[src/rtl/fpu_pkg.sv]
// Shared constants and types for the FPU sharing controller.
// Latency: n/a (definitions only).
// Backpressure: n/a.
package fpu_pkg;

  // FPU operation encodings driven on fpu_op
  localparam logic [1:0] OP_ADD = 2'b00;
  localparam logic [1:0] OP_SUB = 2'b01;
  localparam logic [1:0] OP_MUL = 2'b10;
  localparam logic [1:0] OP_DIV = 2'b11;

  // Bit positions inside rsp_flags = {error, underflow, overflow}
  localparam int FLAG_ERR = 2;
  localparam int FLAG_UNF = 1;
  localparam int FLAG_OVF = 0;

  // Controller FSM states
  typedef enum logic [1:0] {
    ST_IDLE = 2'b00,
    ST_EXEC = 2'b01,
    ST_RESP = 2'b10
  } state_t;

endpackage : fpu_pkg

[src/rtl/fpu_rr_pick.sv]
// Round-robin picker: first set request bit after ptr_i, wrapping modulo NUM_REQ.
// Latency: purely combinational.
// Backpressure: none; the caller decides when the pick is consumed.
module fpu_rr_pick #(
  parameter int NUM_REQ = 4,
  parameter int ID_W    = $clog2(NUM_REQ)
) (
  input  logic [NUM_REQ-1:0] req_i,
  input  logic [ID_W-1:0]    ptr_i,
  output logic [NUM_REQ-1:0] gnt_o,
  output logic [ID_W-1:0]    idx_o,
  output logic               any_o
);

  logic [ID_W-1:0] k;

  // Scan ptr+1, ptr+2, ... ptr+NUM_REQ (the last one is ptr itself) and keep the first hit
  always_comb begin
    gnt_o = '0;
    idx_o = '0;
    any_o = 1'b0;
    k     = '0;
    for (int i = 1; i <= NUM_REQ; i++) begin
      k = ID_W'((int'(ptr_i) + i) % NUM_REQ);
      if (!any_o && req_i[k]) begin
        any_o    = 1'b1;
        idx_o    = k;
        gnt_o[k] = 1'b1;
      end
    end
  end

endmodule : fpu_rr_pick

[src/rtl/fpu_share_ctrl.sv]
// Time-shares one external fpu_top between NUM_REQ requesters with round-robin arbitration.
// Latency: request transfer edge to rsp_valid high is FPU_LAT+1 edges; one op in flight at a time.
// Backpressure: stalls in RESP until rsp_ready; no request is granted outside IDLE.
module fpu_share_ctrl
  import fpu_pkg::*;
#(
  parameter int  NUM_REQ = 4,
  parameter int  FPU_LAT = 1,
  localparam int ID_W    = $clog2(NUM_REQ)
) (
  input  logic                  clk,
  input  logic                  rst_n,
  input  logic [NUM_REQ-1:0]    req_valid,
  output logic [NUM_REQ-1:0]    req_ready,
  input  logic [2*NUM_REQ-1:0]  req_op,
  input  logic [32*NUM_REQ-1:0] req_a,
  input  logic [32*NUM_REQ-1:0] req_b,
  output logic                  rsp_valid,
  input  logic                  rsp_ready,
  output logic [ID_W-1:0]       rsp_id,
  output logic [31:0]           rsp_result,
  output logic [2:0]            rsp_flags,
  output logic [1:0]            fpu_op,
  output logic [31:0]           fpu_a,
  output logic [31:0]           fpu_b,
  input  logic [31:0]           fpu_result,
  input  logic                  fpu_error,
  input  logic                  fpu_underflow,
  input  logic                  fpu_overflow
);

  localparam int LAT_W = $clog2(FPU_LAT + 1);

  state_t             state_q;
  logic [ID_W-1:0]    rr_ptr_q;
  logic [ID_W-1:0]    id_q;
  logic [LAT_W-1:0]   lat_cnt_q;

  logic [NUM_REQ-1:0] pick_gnt;
  logic [ID_W-1:0]    pick_idx;
  logic               pick_any;

  logic [1:0]         win_op_d;
  logic [31:0]        win_a_d;
  logic [31:0]        win_b_d;
  logic [2:0]         flags_d;

  fpu_rr_pick #(
    .NUM_REQ (NUM_REQ),
    .ID_W    (ID_W)
  ) u_pick (
    .req_i (req_valid),
    .ptr_i (rr_ptr_q),
    .gnt_o (pick_gnt),
    .idx_o (pick_idx),
    .any_o (pick_any)
  );

  // Grant only while idle; rst_n gating keeps req_ready low for the whole reset pulse
  always_comb begin
    req_ready = '0;
    if (rst_n && (state_q == ST_IDLE)) begin
      req_ready = pick_gnt;
    end
  end

  // Select the winning requester's operation fields from the packed request buses
  always_comb begin
    win_op_d = '0;
    win_a_d  = '0;
    win_b_d  = '0;
    for (int i = 0; i < NUM_REQ; i++) begin
      if (pick_gnt[i]) begin
        win_op_d = req_op[2*i +: 2];
        win_a_d  = req_a[32*i +: 32];
        win_b_d  = req_b[32*i +: 32];
      end
    end
  end

  // Pack FPU flags into the response flag layout
  always_comb begin
    flags_d           = '0;
    flags_d[FLAG_ERR] = fpu_error;
    flags_d[FLAG_UNF] = fpu_underflow;
    flags_d[FLAG_OVF] = fpu_overflow;
  end

  // Controller FSM: launch operands, count FPU latency, hold response until accepted
  always_ff @(posedge clk or negedge rst_n) begin
    if (!rst_n) begin
      state_q    <= ST_IDLE;
      rr_ptr_q   <= ID_W'(NUM_REQ - 1);
      id_q       <= '0;
      lat_cnt_q  <= '0;
      fpu_op     <= '0;
      fpu_a      <= '0;
      fpu_b      <= '0;
      rsp_valid  <= 1'b0;
      rsp_id     <= '0;
      rsp_result <= '0;
      rsp_flags  <= '0;
    end else begin
      unique case (state_q)
        ST_IDLE: begin
          // the winner's ready is already high, so any valid means a transfer this edge
          if (pick_any) begin
            fpu_op    <= win_op_d;
            fpu_a     <= win_a_d;
            fpu_b     <= win_b_d;
            id_q      <= pick_idx;
            rr_ptr_q  <= pick_idx;
            lat_cnt_q <= LAT_W'(FPU_LAT);
            state_q   <= ST_EXEC;
          end
        end
        ST_EXEC: begin
          lat_cnt_q <= lat_cnt_q - LAT_W'(1);
          if (lat_cnt_q == LAT_W'(1)) begin
            rsp_result <= fpu_result;
            rsp_flags  <= flags_d;
            rsp_id     <= id_q;
            rsp_valid  <= 1'b1;
            state_q    <= ST_RESP;
          end
        end
        ST_RESP: begin
          if (rsp_ready) begin
            rsp_valid <= 1'b0;
            state_q   <= ST_IDLE;
          end
        end
        default: begin
          state_q <= ST_IDLE;
        end
      endcase
    end
  end

endmodule : fpu_share_ctrl

[config.mk]
export PLATFORM = ihp-sg13g2
export DESIGN_NAME = fpu_share_ctrl
export DESIGN_NICKNAME = d
export VERILOG_FILES = /design/src/rtl/fpu_pkg.sv /design/src/rtl/fpu_rr_pick.sv /design/src/rtl/fpu_share_ctrl.sv
export SDC_FILE = /design/constraint.sdc
export NUM_CORES = 1
export LEC_CHECK = 0
export ABC_AREA = 1
export BUFFER_PORTS_ARGS = -buffer_cell sg13g2_buf_2
export CORE_AREA = 18 18 249 252
export CTS_BUF_LIST = sg13g2_buf_8
export DETAILED_ROUTE_END_ITERATION = 8
export DIE_AREA = 0 0 267 270
export GPL_TIMING_DRIVEN = 0
export SYNTH_ARGS = -nofsm -noshare
export SYNTH_HDL_FRONTEND = slang
export SYNTH_SLANG_ARGS = --single-unit
[constraint.sdc]
create_clock -name clk -period 2.78 [get_ports clk]
set_input_delay 0.278 -clock clk [delete_from_list [all_inputs] [get_ports clk]]
set_output_delay 0.278 -clock clk [all_outputs]
set_load 0.1 [all_outputs]
==> impl_metrics.xml, run 1 <==
<?xml version="1.0" encoding="UTF-8"?>
<metrics>
  <group name="status">
    <metric name="run_status" unit="">finished with violations</metric>
    <metric name="failing_checks" unit="">fanout limit</metric>
  </group>
  <group name="route">
    <metric name="routed_wirelength" unit="mm">46.4</metric>
    <metric name="first_pass_iters" unit="">5</metric>
    <metric name="drc" unit="">0</metric>
    <metric name="dr_total_vias" unit="">7355</metric>
    <metric name="post_route_ant_nets" unit="">0</metric>
    <metric name="drt_wl_cell" unit="microns">34.4</metric>
    <metric name="drt_iter0_markers" unit="">333</metric>
    <metric name="route.detailed.vias_per_inst" unit="">5.45</metric>
  </group>
  <group name="timing">
    <metric name="rsz0062_at_grt" unit="">false</metric>
    <metric name="max-slew-margin-rel" unit="%">86.7</metric>
    <metric name="finalHoldViolations" unit="">0</metric>
    <metric name="final_clock_period_utilization_by_the_worst_path" unit="%">89.5</metric>
    <metric name="layout_min_cycle_time" unit="ns">2.49</metric>
    <metric name="timing.fmax" unit="MHz">402</metric>
    <metric name="postLayoutSetupSlackWorst" unit="ns">0.293</metric>
    <metric name="timing_worst_slew_pin_value" unit="ns">0.334</metric>
    <metric name="drv_slew" unit="">0</metric>
    <metric name="finClkSkew" unit="ns">0.00798</metric>
    <metric name="timing.final.setup_violations" unit="">0</metric>
    <metric name="max_fanout_violation_count" unit="">1</metric>
  </group>
  <group name="critical_path">
    <metric name="worstSetupEndpointType" unit="">output pin</metric>
    <metric name="crit_buf_inv" unit="">9</metric>
    <metric name="critical-path-top-delay-family" unit="">buffers and inverters</metric>
    <metric name="crit_type" unit="">register to output pin</metric>
    <metric name="crit_chain" unit="">inv_4 &gt; buf_8 &gt; buf_1 &gt; nand2_1 &gt; nand2_1 &gt; nand2_1 &gt; nor2b_2 &gt; nand3_1 &gt; nand3_1 &gt; buf_2 &gt; buf_8 &gt; buf_4 &gt; buf_8 &gt; buf_2 &gt; nor2b_1 &gt; buf_8</metric>
    <metric name="critPathArrivalTime" unit="ns">2.21</metric>
    <metric name="cp-start-kind" unit="">register</metric>
    <metric name="r2r-start" unit="">rr_ptr_q[1]$_DFFE_PN1P_</metric>
    <metric name="worst-path-max-fanout" unit="">8</metric>
    <metric name="max_stage_delay" unit="ns">0.24</metric>
    <metric name="worst_setup_path_startpoint" unit="">rr_ptr_q[0]$_DFFE_PN1P_</metric>
    <metric name="cp_data_required_time" unit="ns">2.50</metric>
    <metric name="timing.critical_path.slowest_stage_cell" unit="">sg13g2_dfrbpq_2</metric>
    <metric name="crit_path_frequent_cell" unit="">sg13g2_buf_8</metric>
  </group>
  <group name="yosys">
    <metric name="syn_nets" unit="">1153</metric>
    <metric name="netlist.area_leader.share" unit="%">43.2</metric>
    <metric name="yosys.cell_types.count" unit="">28</metric>
    <metric name="synthCells" unit="">847</metric>
    <metric name="yosys_register_bits" unit="">111</metric>
    <metric name="synth.cell_area" unit="sq um">12600</metric>
    <metric name="synthTopCellsByArea" unit="">sg13g2_dfrbpq_1 (43%), sg13g2_nand2_1 (13%), sg13g2_nor2b_1 (5.3%)</metric>
    <metric name="synth_commonest_cells" unit="">sg13g2_nand2_1 (223), sg13g2_dfrbpq_1 (111), sg13g2_nor2_1 (75), sg13g2_nor2b_1 (73), sg13g2_nand3_1 (68)</metric>
    <metric name="synth_warnings" unit="">1</metric>
    <metric name="synth.most_common_cell" unit="">sg13g2_nand2_1</metric>
    <metric name="ys_dominant_reg_cell" unit="">sg13g2_dfrbpq_1</metric>
    <metric name="post_synth.cell_area_avg" unit="sq um">14.9</metric>
    <metric name="yosysSeqAreaShare" unit="%">43.2</metric>
    <metric name="yosys.area.top_type" unit="">sg13g2_dfrbpq_1</metric>
  </group>
  <group name="die">
    <metric name="area_of_the_core" unit="sq um">53100</metric>
    <metric name="num_rows" unit="">61</metric>
    <metric name="initial_core_util" unit="%">23.7</metric>
    <metric name="floorplan.die.width" unit="microns">267</metric>
    <metric name="fp.dieArea" unit="sq um">72100</metric>
    <metric name="floorplan.tapcells" unit="">0</metric>
    <metric name="die_h" unit="microns">270</metric>
    <metric name="ios" unit="">414</metric>
  </group>
  <group name="clocking">
    <metric name="htree_num_levels" unit="">4</metric>
    <metric name="clock_transition_at_the_registers_of_the_reported_paths" unit="ns">0.04</metric>
    <metric name="clk_path_buf_depth" unit="">2</metric>
    <metric name="cts_num_sinks" unit="">111</metric>
    <metric name="tritoncts" unit="">done</metric>
    <metric name="clock_tree.root_cell" unit="">sg13g2_buf_8</metric>
    <metric name="worstSkewPairLatency" unit="ns">0.24</metric>
    <metric name="cts_hold_buffers" unit="">0</metric>
    <metric name="numCtsBuffers" unit="">17</metric>
  </group>
  <group name="finish">
    <metric name="multiInputGateArea" unit="sq um">6180</metric>
    <metric name="final_layout_size_suffix_gt1_share" unit="%">43.2</metric>
    <metric name="ff_latch_area" unit="sq um">5440</metric>
    <metric name="final.fill_count" unit="">3582</metric>
    <metric name="utilization" unit="%">32.6</metric>
    <metric name="finish.cell_count_without_fillers" unit="">1350</metric>
    <metric name="area.growth.synth_to_final" unit="%">37.4</metric>
    <metric name="final_net_count" unit="">1657</metric>
    <metric name="insertedDiodeCount" unit="">0</metric>
  </group>
  <group name="placed_design">
    <metric name="routability_cong" unit="">0.609</metric>
    <metric name="hpwl" unit="mm">40.2</metric>
    <metric name="dpl_ws" unit="ns">-0.147</metric>
    <metric name="port_buffers" unit="">413</metric>
    <metric name="placed_cells" unit="">1330</metric>
  </group>
  <group name="global_routing">
    <metric name="grt_max_degree" unit="">17</metric>
    <metric name="grt.total_usage" unit="%">8.22</metric>
    <metric name="grt_pass1_wl" unit="mm">64.3</metric>
    <metric name="vias_in_the_first_global_route" unit="">7659</metric>
    <metric name="antenna_found_initial" unit="">0</metric>
    <metric name="globalRouteOverflowTotal" unit="">0</metric>
  </group>
  <group name="worst_hold_path">
    <metric name="worst_hold_startpoint" unit="">rsp_ready</metric>
    <metric name="worst_min_path_class" unit="">input port to register</metric>
  </group>
  <group name="job">
    <metric name="maxCapViolCount" unit="">0</metric>
  </group>
</metrics>
-- placed cells by master, fill, tap and decap left out --
cell type | Yosys | routed
sg13g2_a21o_1 | 1 | 1
sg13g2_a21oi_1 | 55 | 55
sg13g2_a21oi_2 | 13 | 13
sg13g2_and2_1 | 7 | 7
sg13g2_buf_1 | 15 | 82
sg13g2_buf_16 | 6 | 6
sg13g2_buf_2 | 8 | 424
sg13g2_buf_4 | 8 | 9
sg13g2_buf_8 | 14 | 32
sg13g2_dfrbpq_1 | 111 | 110
sg13g2_dfrbpq_2 | 0 | 1
sg13g2_inv_1 | 12 | 13
sg13g2_inv_2 | 1 | 1
sg13g2_inv_4 | 1 | 1
sg13g2_mux2_1 | 35 | 35
sg13g2_nand2_1 | 223 | 223
sg13g2_nand2_2 | 36 | 36
sg13g2_nand2b_1 | 13 | 13
sg13g2_nand3_1 | 68 | 68
sg13g2_nand3b_1 | 1 | 1
sg13g2_nand4_1 | 1 | 1
sg13g2_nor2_1 | 75 | 75
sg13g2_nor2_2 | 47 | 47
sg13g2_nor2b_1 | 73 | 73
sg13g2_nor2b_2 | 6 | 6
sg13g2_nor3_2 | 7 | 7
sg13g2_o21ai_1 | 8 | 8
sg13g2_xnor2_1 | 1 | 1
sg13g2_xor2_1 | 1 | 1
-- worst reg2reg max path, stage delays in order, from the launching register on --
cell and delay [ns]:
sg13g2_dfrbpq_1 0.18, sg13g2_buf_8 0.07, sg13g2_buf_2 0.12, sg13g2_inv_2 0.04
sg13g2_buf_1 0.16, sg13g2_a21oi_1 0.09, sg13g2_nor2_1 0.18, sg13g2_nand3_1 0.19
sg13g2_nor2_1 0.10, sg13g2_nor2_2 0.06, sg13g2_nand2_2 0.08, sg13g2_buf_16 0.10
sg13g2_buf_2 0.22, sg13g2_buf_16 0.14, sg13g2_buf_1 0.28, sg13g2_nand2_2 0.13
sg13g2_nand3_1 0.06, sg13g2_nor2b_1 0.04, sg13g2_nor2_2 0.04
-- registers in the layout (all words and copies together) (netlist names) --
name,count
fpu_op,2
fpu_a,32
lat_cnt_q,1
fpu_b,32
rsp_id,2
state_q,2
id_q,2
rsp_result,32
rr_ptr_q,2
rsp_flags,3
rsp_valid,1
-- per-stage QoR --
step                hold WS (ns)  setup TNS [ns]  cell area [sq um]
floorplan                  0.271               0              12600
global placement           0.277               0              16300
detailed placement         0.290          -0.147              16900
CTS                        0.192               0              17300
global route               0.186               0              17300
finish                     0.222               0              17300
-- layer usage --
layer   GRT usage [%]  routed length (microns)
Metal2           19.6                    23800
Metal5              0                        0
Metal3           13.8                    21600
Metal4         0.0600                      961
-- cell families after synthesis --
kind of cell | after synthesis | share of synthesized area, %
AND/OR/NAND/NOR | 557 | 37.6
multiplexers | 35 | 5.04
buffers and inverters | 65 | 7.81
XOR/XNOR | 2 | 0.230
flip-flops | 111 | 43.2
AO/OA/AOI/OAI | 77 | 6.13
-- final timing paths --
kind,endpoint,slack (ns),cells past startpoint
worst max-delay path,req_ready[0],0.29,16
worst min-delay path,state_q[1]$_DFFE_PN0P_,0.22,2
worst max register to register,fpu_a[14]$_DFFE_PN0P_,0.37,18
worst min register to register,rsp_id[0]$_DFFE_PN0P_,0.29,2
max in group asynchronous,rsp_result[22]$_DFFE_PN0P_,1.45,6
min in group asynchronous,fpu_b[9]$_DFFE_PN0P_,0.60,3
-- timing repair --
item                                    CTS  global route
setup buffers                             2             0
pin swaps                                 1             0
resized for setup                         3             6
endpoints found under the setup margin    2            33
-- final cells by class --
cell class              count  share of cell area [%]
flip-flops and latches    111                    31.4
multi-input cells         671                    35.7
clock inverters             1                  0.0315
inverters                  14                   0.482
clock buffers              17                    2.32
repair buffers            485                    24.8
plain buffers              51                    5.20
Power of run 1 is not shown: default switching activity piles up to over one toggle a cycle in this logic, so the estimate is an artifact.
==> run 2, diff against run 1 <==
Settings changed: RECOVER_POWER set to 50.
==> run 2 against run 1 <==
Wire length is 0.28% lower. Maximum frequency shrank 0.17%. The run still ends with fanout limit unresolved. Global-route usage unchanged. Cell area shrank 1.1%. First-iteration DRC count is 1.2% higher. Hold slack hardly changed. Sequential cell count is the same. Critical path depth stayed put. Core utilization fell by 0.36 points. Sequential share of layout area grew 0.35 points. Non-clock buffer count did not move. Count of clock-buffer cells in the layout stayed put.
==> impl_metrics.xml, run 2 (synthesis results as in run 1) <==
<?xml version="1.0" encoding="UTF-8"?>
<metrics>
  <group name="status">
    <metric name="run_status" unit="">finished with violations</metric>
    <metric name="failing_checks" unit="">fanout limit</metric>
  </group>
  <group name="clocking">
    <metric name="clock_transition_at_the_registers_of_the_reported_paths" unit="ns">0.04</metric>
    <metric name="clock_tree.root_cell" unit="">sg13g2_buf_8</metric>
    <metric name="cts_hold_buffers" unit="">0</metric>
    <metric name="clk_path_buf_depth" unit="">2</metric>
    <metric name="htree_num_levels" unit="">4</metric>
    <metric name="tritoncts" unit="">done</metric>
    <metric name="cts_num_sinks" unit="">111</metric>
    <metric name="numCtsBuffers" unit="">17</metric>
    <metric name="worstSkewPairLatency" unit="ns">0.24</metric>
  </group>
  <group name="route">
    <metric name="dr_total_vias" unit="">7371</metric>
    <metric name="route.detailed.vias_per_inst" unit="">5.46</metric>
    <metric name="first_pass_iters" unit="">4</metric>
    <metric name="post_route_ant_nets" unit="">0</metric>
    <metric name="drt_iter0_markers" unit="">337</metric>
    <metric name="drc" unit="">0</metric>
    <metric name="routed_wirelength" unit="mm">46.3</metric>
    <metric name="drt_wl_cell" unit="microns">34.3</metric>
  </group>
  <group name="die">
    <metric name="area_of_the_core" unit="sq um">53100</metric>
    <metric name="floorplan.tapcells" unit="">0</metric>
    <metric name="die_h" unit="microns">270</metric>
    <metric name="floorplan.die.width" unit="microns">267</metric>
    <metric name="initial_core_util" unit="%">23.7</metric>
    <metric name="num_rows" unit="">61</metric>
    <metric name="fp.dieArea" unit="sq um">72100</metric>
    <metric name="ios" unit="">414</metric>
  </group>
  <group name="finish">
    <metric name="area.growth.synth_to_final" unit="%">35.9</metric>
    <metric name="final_layout_size_suffix_gt1_share" unit="%">35.5</metric>
    <metric name="final_cell_mix" unit="">sg13g2_buf_2 (320), sg13g2_nand2_1 (223), sg13g2_buf_1 (186)</metric>
    <metric name="finish.cell_count_without_fillers" unit="">1350</metric>
    <metric name="final_common_cell" unit="">sg13g2_buf_2</metric>
    <metric name="insertedDiodeCount" unit="">0</metric>
    <metric name="reg.largest.list" unit="">fpu_a: 32 flops, fpu_b: 32 flops, rsp_result: 32 flops</metric>
    <metric name="utilization" unit="%">32.2</metric>
    <metric name="final_net_count" unit="">1657</metric>
  </group>
  <group name="placed_design">
    <metric name="placed_cells" unit="">1330</metric>
    <metric name="port_buffers" unit="">413</metric>
    <metric name="routability_cong" unit="">0.609</metric>
    <metric name="hpwl" unit="mm">40.2</metric>
  </group>
  <group name="timing">
    <metric name="timing.fmax" unit="MHz">401</metric>
    <metric name="rsz0062_at_grt" unit="">false</metric>
    <metric name="max_fanout_violation_count" unit="">1</metric>
    <metric name="timing_worst_slew_pin_value" unit="ns">0.516</metric>
    <metric name="drv_slew" unit="">0</metric>
    <metric name="timing.final.setup_violations" unit="">0</metric>
    <metric name="finClkSkew" unit="ns">0.00841</metric>
    <metric name="layout_min_cycle_time" unit="ns">2.49</metric>
    <metric name="final_clock_period_utilization_by_the_worst_path" unit="%">89.6</metric>
    <metric name="max-slew-margin-rel" unit="%">79.4</metric>
    <metric name="finalHoldViolations" unit="">0</metric>
  </group>
  <group name="global_routing">
    <metric name="global_route.peak_usage_layer" unit="">Metal2</metric>
    <metric name="grt_util_metal4" unit="%">0.0600</metric>
    <metric name="grt.total_usage" unit="%">8.22</metric>
    <metric name="grt_pass1_wl" unit="mm">64.3</metric>
    <metric name="vias_in_the_first_global_route" unit="">7659</metric>
    <metric name="grt_max_degree" unit="">17</metric>
    <metric name="global_route.usage.metal2" unit="%">19.6</metric>
    <metric name="antenna_found_initial" unit="">0</metric>
    <metric name="grt.metal3_usage" unit="%">13.8</metric>
    <metric name="globalRouteOverflowTotal" unit="">0</metric>
  </group>
  <group name="critical_path">
    <metric name="worst_setup_path_startpoint" unit="">rr_ptr_q[0]$_DFFE_PN1P_</metric>
    <metric name="r2r-start" unit="">rr_ptr_q[1]$_DFFE_PN1P_</metric>
    <metric name="worst-path-max-fanout" unit="">8</metric>
    <metric name="cp_data_required_time" unit="ns">2.50</metric>
    <metric name="crit_type" unit="">register to output pin</metric>
    <metric name="critPathArrivalTime" unit="ns">2.21</metric>
    <metric name="r2r-end" unit="">fpu_a[14]$_DFFE_PN0P_</metric>
    <metric name="slack_of_the_worst_reg_to_reg_path" unit="ns">0.37</metric>
    <metric name="worstSetupEndpointType" unit="">output pin</metric>
    <metric name="ff2ff_path_depth" unit="">18</metric>
    <metric name="cp-start-kind" unit="">register</metric>
  </group>
  <group name="worst_hold_path">
    <metric name="worst_hold_path.endpoint" unit="">state_q[1]$_DFFE_PN0P_</metric>
    <metric name="timing.hold.worst_path_depth" unit="">2</metric>
    <metric name="worst_min_path_class" unit="">input port to register</metric>
    <metric name="worst_hold_startpoint" unit="">rsp_ready</metric>
  </group>
  <group name="job">
    <metric name="maxCapViolCount" unit="">0</metric>
  </group>
</metrics>
==> run 2: cell count changes in the layout (fill, tap and decap cells not counted) <==
cell,delta
sg13g2_buf_1,+104
sg13g2_buf_2,-104
==> run 2: timing repair <==
item                                   in CTS  in global routing
setup endpoints to repair                   2                 33
pin swaps                                   1                  0
gates resized for setup                     3                  6
setup buffers                               2                  0
cloned                                      0                  0
endpoints found under the hold margin       0                  0
==> run 2: area by class of cell <==
class                      count  area [sq um]
fill                        3633         36000
buffer                        51           900
sequential                   111          5440
multi-input combinational    671          6180
clock inverter                 1          5.44
timing repair buffer         485          4110
inverter                      14          83.5
clock buffer                  17           401
==> run 2: how the worst max path moves through the flow <==
stage	end	depth (start not counted)
6_report	req_ready[0]	16
5_1_grt	req_ready[0]	16
4_1_cts	req_ready[0]	16
3_5_place_dp	req_ready[0]	16
3_3_place_gp	req_ready[2]	4
2_1_floorplan	req_ready[0]	12
==> run 2: critical path, cell delays in order (launching register included) <==
cell             delay [ns]
sg13g2_dfrbpq_2        0.24
sg13g2_inv_4           0.05
sg13g2_buf_8           0.07
sg13g2_buf_1           0.13
sg13g2_nand2_1         0.06
sg13g2_nand2_1         0.08
sg13g2_nand2_1         0.09
sg13g2_nor2b_2         0.16
sg13g2_nand3_1         0.09
sg13g2_nand3_1         0.06
sg13g2_buf_2           0.12
sg13g2_buf_8           0.10
sg13g2_buf_4           0.15
sg13g2_buf_8           0.11
sg13g2_buf_2           0.15
sg13g2_nor2b_1         0.17
sg13g2_buf_8           0.14
==> run 2: routing by layer <==
metal	part of all wire [%]	wire length, microns
Metal2	52	23900
Metal3	47	21600
Metal4	1.8	850
Metal5	0	0
==> run 2: stage by stage <==
stage                     setup TNS [ns]  area, sq um  hold slack [ns]  setup slack, ns
after detailed placement          -0.147        16900            0.290           -0.147
after global routing                   0        17100            0.186           0.0135
after CTS                              0        17300            0.192           0.0102
after global placement                 0        16300            0.277            0.292
after floorplan                        0        12600            0.271            0.718
final                                  0        17100            0.223            0.288
Power of run 2 is left out for the same reason.
==> run 3, diff against run 2 <==
Settings changed: CORE_AREA 18 18 249 252 to 18 18 267 270, DIE_AREA 0 0 267 270 to 0 0 285 288, SYNTH_HIERARCHICAL set to 1.
==> run 3 against run 2 <==
The run still ends with fanout limit unresolved. Register-to-register slack got worse by 0.06 ns. Cell area grew 13%. Hold slack got worse by 0.027 ns. Non-clock buffer count increased by 46. Wire length rose by 16%. Maximum frequency decreased by 2.0%. Clock skew increased by 0.0026 ns. Count of clock-buffer cells in the layout is the same. Area after synthesis increased by 17%.
==> impl_metrics.xml, run 3 <==
<?xml version="1.0" encoding="UTF-8"?>
<metrics>
  <group name="route">
    <metric name="routed_wirelength" unit="mm">53.9</metric>
    <metric name="drt_wl_cell" unit="microns">34.0</metric>
    <metric name="metal4_wirelength" unit="mm">1.94</metric>
    <metric name="drt_iter0_markers" unit="">512</metric>
    <metric name="detailed_routing_wirelength_on_metal2" unit="mm">27.7</metric>
    <metric name="post_route_ant_nets" unit="">0</metric>
    <metric name="drc" unit="">0</metric>
    <metric name="top_layer_used" unit="">Metal5</metric>
    <metric name="wl_metal3" unit="mm">24.2</metric>
    <metric name="route.detailed.vias_per_inst" unit="">5.55</metric>
    <metric name="first_pass_iters" unit="">4</metric>
    <metric name="dr_total_vias" unit="">8794</metric>
  </group>
  <group name="critical_path">
    <metric name="r2r-start" unit="">rr_ptr_q[1]$_DFFE_PN1P_</metric>
    <metric name="cp_data_required_time" unit="ns">2.50</metric>
    <metric name="ff2ff_path_depth" unit="">23</metric>
    <metric name="crit_type" unit="">register to output pin</metric>
    <metric name="critPathArrivalTime" unit="ns">2.27</metric>
    <metric name="worst_setup_path_startpoint" unit="">rr_ptr_q[1]$_DFFE_PN1P_</metric>
    <metric name="worst-path-max-fanout" unit="">8</metric>
    <metric name="cp-start-kind" unit="">register</metric>
    <metric name="worstSetupEndpointType" unit="">output pin</metric>
  </group>
  <group name="die">
    <metric name="floorplan.tapcells" unit="">0</metric>
    <metric name="ios" unit="">414</metric>
    <metric name="num_rows" unit="">66</metric>
    <metric name="area_of_the_core" unit="sq um">62000</metric>
    <metric name="initial_core_util" unit="%">23.7</metric>
    <metric name="fp.dieArea" unit="sq um">82100</metric>
    <metric name="die_h" unit="microns">288</metric>
    <metric name="floorplan.die.width" unit="microns">285</metric>
  </group>
  <group name="timing">
    <metric name="timing.fmax" unit="MHz">393</metric>
    <metric name="finalHoldViolations" unit="">0</metric>
    <metric name="rsz0062_at_grt" unit="">false</metric>
    <metric name="drv_slew" unit="">0</metric>
    <metric name="timing_worst_slew_pin_value" unit="ns">0.610</metric>
    <metric name="finClkSkew" unit="ns">0.0111</metric>
    <metric name="max-slew-margin-rel" unit="%">75.7</metric>
    <metric name="final_clock_period_utilization_by_the_worst_path" unit="%">91.5</metric>
    <metric name="layout_min_cycle_time" unit="ns">2.54</metric>
    <metric name="max_fanout_violation_count" unit="">1</metric>
    <metric name="whs" unit="ns">0.196</metric>
    <metric name="timing.final.setup_violations" unit="">0</metric>
  </group>
  <group name="status">
    <metric name="run_status" unit="">finished with violations</metric>
    <metric name="failing_checks" unit="">fanout limit</metric>
  </group>
  <group name="clocking">
    <metric name="clock_transition_at_the_registers_of_the_reported_paths" unit="ns">0.04</metric>
    <metric name="numCtsBuffers" unit="">17</metric>
    <metric name="worstSkewPairLatency" unit="ns">0.24</metric>
    <metric name="cts_hold_buffers" unit="">0</metric>
    <metric name="tritoncts" unit="">done</metric>
    <metric name="cts_num_sinks" unit="">111</metric>
    <metric name="clk_path_buf_depth" unit="">2</metric>
    <metric name="htree_num_levels" unit="">4</metric>
    <metric name="clock_tree.root_cell" unit="">sg13g2_buf_8</metric>
  </group>
  <group name="global_routing">
    <metric name="grt_pass1_wl" unit="mm">76.1</metric>
    <metric name="grt_max_degree" unit="">17</metric>
    <metric name="grt.total_usage" unit="%">8.50</metric>
    <metric name="vias_in_the_first_global_route" unit="">9172</metric>
    <metric name="antenna_found_initial" unit="">0</metric>
    <metric name="globalRouteOverflowTotal" unit="">0</metric>
  </group>
  <group name="yosys">
    <metric name="post_synth.cell_area_avg" unit="sq um">13.9</metric>
    <metric name="netlist.area_leader.share" unit="%">37.0</metric>
    <metric name="synth.cell_area" unit="sq um">14700</metric>
    <metric name="synth_commonest_cells" unit="">sg13g2_nand2_1 (409), sg13g2_dfrbpq_1 (111), sg13g2_nand2_2 (94), sg13g2_a21oi_1 (78), sg13g2_inv_1 (78)</metric>
    <metric name="synthCells" unit="">1060</metric>
    <metric name="synth.most_common_cell" unit="">sg13g2_nand2_1</metric>
    <metric name="synthTopCellsByArea" unit="">sg13g2_dfrbpq_1 (37%), sg13g2_nand2_1 (20%), sg13g2_nand2_2 (7.0%)</metric>
    <metric name="yosysSeqAreaShare" unit="%">37.0</metric>
    <metric name="yosys_register_bits" unit="">111</metric>
    <metric name="yosys.cell_types.count" unit="">26</metric>
    <metric name="synth_warnings" unit="">4</metric>
    <metric name="yosys.area.top_type" unit="">sg13g2_dfrbpq_1</metric>
    <metric name="syn_nets" unit="">1366</metric>
    <metric name="ys_dominant_reg_cell" unit="">sg13g2_dfrbpq_1</metric>
  </group>
  <group name="finish">
    <metric name="reg.largest.list" unit="">fpu_a: 32 flops, fpu_b: 32 flops, rsp_result: 32 flops</metric>
    <metric name="final_net_count" unit="">1892</metric>
    <metric name="finish.cell_count_without_fillers" unit="">1585</metric>
    <metric name="area.growth.synth_to_final" unit="%">31.5</metric>
    <metric name="final_cell_mix" unit="">sg13g2_nand2_1 (409), sg13g2_buf_2 (326), sg13g2_buf_1 (203)</metric>
    <metric name="final.fill_count" unit="">4333</metric>
    <metric name="utilization" unit="%">31.1</metric>
    <metric name="final_common_cell" unit="">sg13g2_nand2_1</metric>
    <metric name="final_layout_size_suffix_gt1_share" unit="%">35.8</metric>
    <metric name="insertedDiodeCount" unit="">0</metric>
  </group>
  <group name="worst_hold_path">
    <metric name="timing.hold.worst_path_depth" unit="">2</metric>
    <metric name="worst_hold_startpoint" unit="">rsp_ready</metric>
    <metric name="worst_min_path_class" unit="">input port to register</metric>
  </group>
  <group name="placed_design">
    <metric name="routability_cong" unit="">0.631</metric>
    <metric name="hpwl" unit="mm">46.2</metric>
    <metric name="port_buffers" unit="">413</metric>
    <metric name="placed_cells" unit="">1563</metric>
  </group>
  <group name="job">
    <metric name="maxCapViolCount" unit="">0</metric>
  </group>
</metrics>
run 3: cell count changes after synthesis, sizes merged, moves of 6 or more:
cell / before / now
nand2: 259 / 503
a21oi: 68 / 138
and2: 7 / 1
nor2: 122 / 18
nor2b: 79 / 5
inv: 14 / 86
buf: 51 / 75
nand2b: 13 / 1
run 3: what timing repair did:
action	4_1_cts	5_1_grt
setup buffers	0	4
endpoints found under the setup margin	2	29
pin swaps	0	1
gates resized for setup	7	11
run 3: stage by stage:
step	TNS (ns)	cell area [sq um]	worst slack, ns
after CTS	0	19500	0.0196
final	0	19300	0.236
after global routing	0	19300	0.0248
after global placement	0	18400	0.0739
after floorplan	0	14700	0.688
after detailed placement	-0.196	19100	-0.133
run 3: critical path, stage by stage, from the launching register on:
cell	delay, ns
sg13g2_dfrbpq_1	0.17
sg13g2_inv_1	0.06
sg13g2_buf_8	0.08
sg13g2_buf_1	0.18
sg13g2_nand2_2	0.10
sg13g2_inv_2	0.06
sg13g2_nor2_1	0.05
sg13g2_nand2_1	0.07
sg13g2_nand2_2	0.11
sg13g2_nor2_2	0.12
sg13g2_a21oi_1	0.08
sg13g2_nand3_1	0.05
sg13g2_buf_4	0.14
sg13g2_buf_8	0.09
sg13g2_buf_4	0.13
sg13g2_buf_4	0.13
sg13g2_buf_4	0.14
sg13g2_nor2b_2	0.13
sg13g2_buf_8	0.12
run 3: worst paths after layout:
| kind | to | slack [ns] |
|---|---|---|
| hold reg to reg | rsp_id[1]$_DFFE_PN0P_ | 0.29 |
| max in group asynchronous | fpu_a[0]$_DFFE_PN0P_ | 1.19 |
| setup / recovery | req_ready[3] | 0.24 |
| hold / removal | state_q[1]$_DFFE_PN0P_ | 0.20 |
| min in group asynchronous | fpu_a[9]$_DFFE_PN0P_ | 0.61 |
| setup reg to reg | fpu_a[11]$_DFFE_PN0P_ | 0.31 |
run 3: kinds of logic (layout without fill, tap and decap cells):
logic type                after synthesis  in the layout  synth area share (%)
AOI/OAI and AO/OA                     147            147                  11.3
xor gates and xnor gates                1              1                0.0988
buffers and inverters                 161            686                  13.7
DFF                                   111            111                  37.0
muxes                                  35             35                  4.32
and+or+nand+nor                       605            605                  33.5
run 3: cell type report:
class | count | area [sq um] | area share, %
clock buffer | 17 | 401 | 2.08
clock inverter | 1 | 5.44 | 0.0282
timing repair buffer | 507 | 4300 | 22.2
buffer | 75 | 1430 | 7.39
inverter | 86 | 508 | 2.63
sequential | 111 | 5440 | 28.2
multi-input combinational | 788 | 7240 | 37.5
run 3: per-layer routing:
layer   up-vias  global-route usage (%)
Metal1     4473                       -
Metal2     4093                    20.6
Metal3      226                    13.7
Metal4        2                   0.263
Metal5        -                       0
Power of run 3 is left out for the same reason.
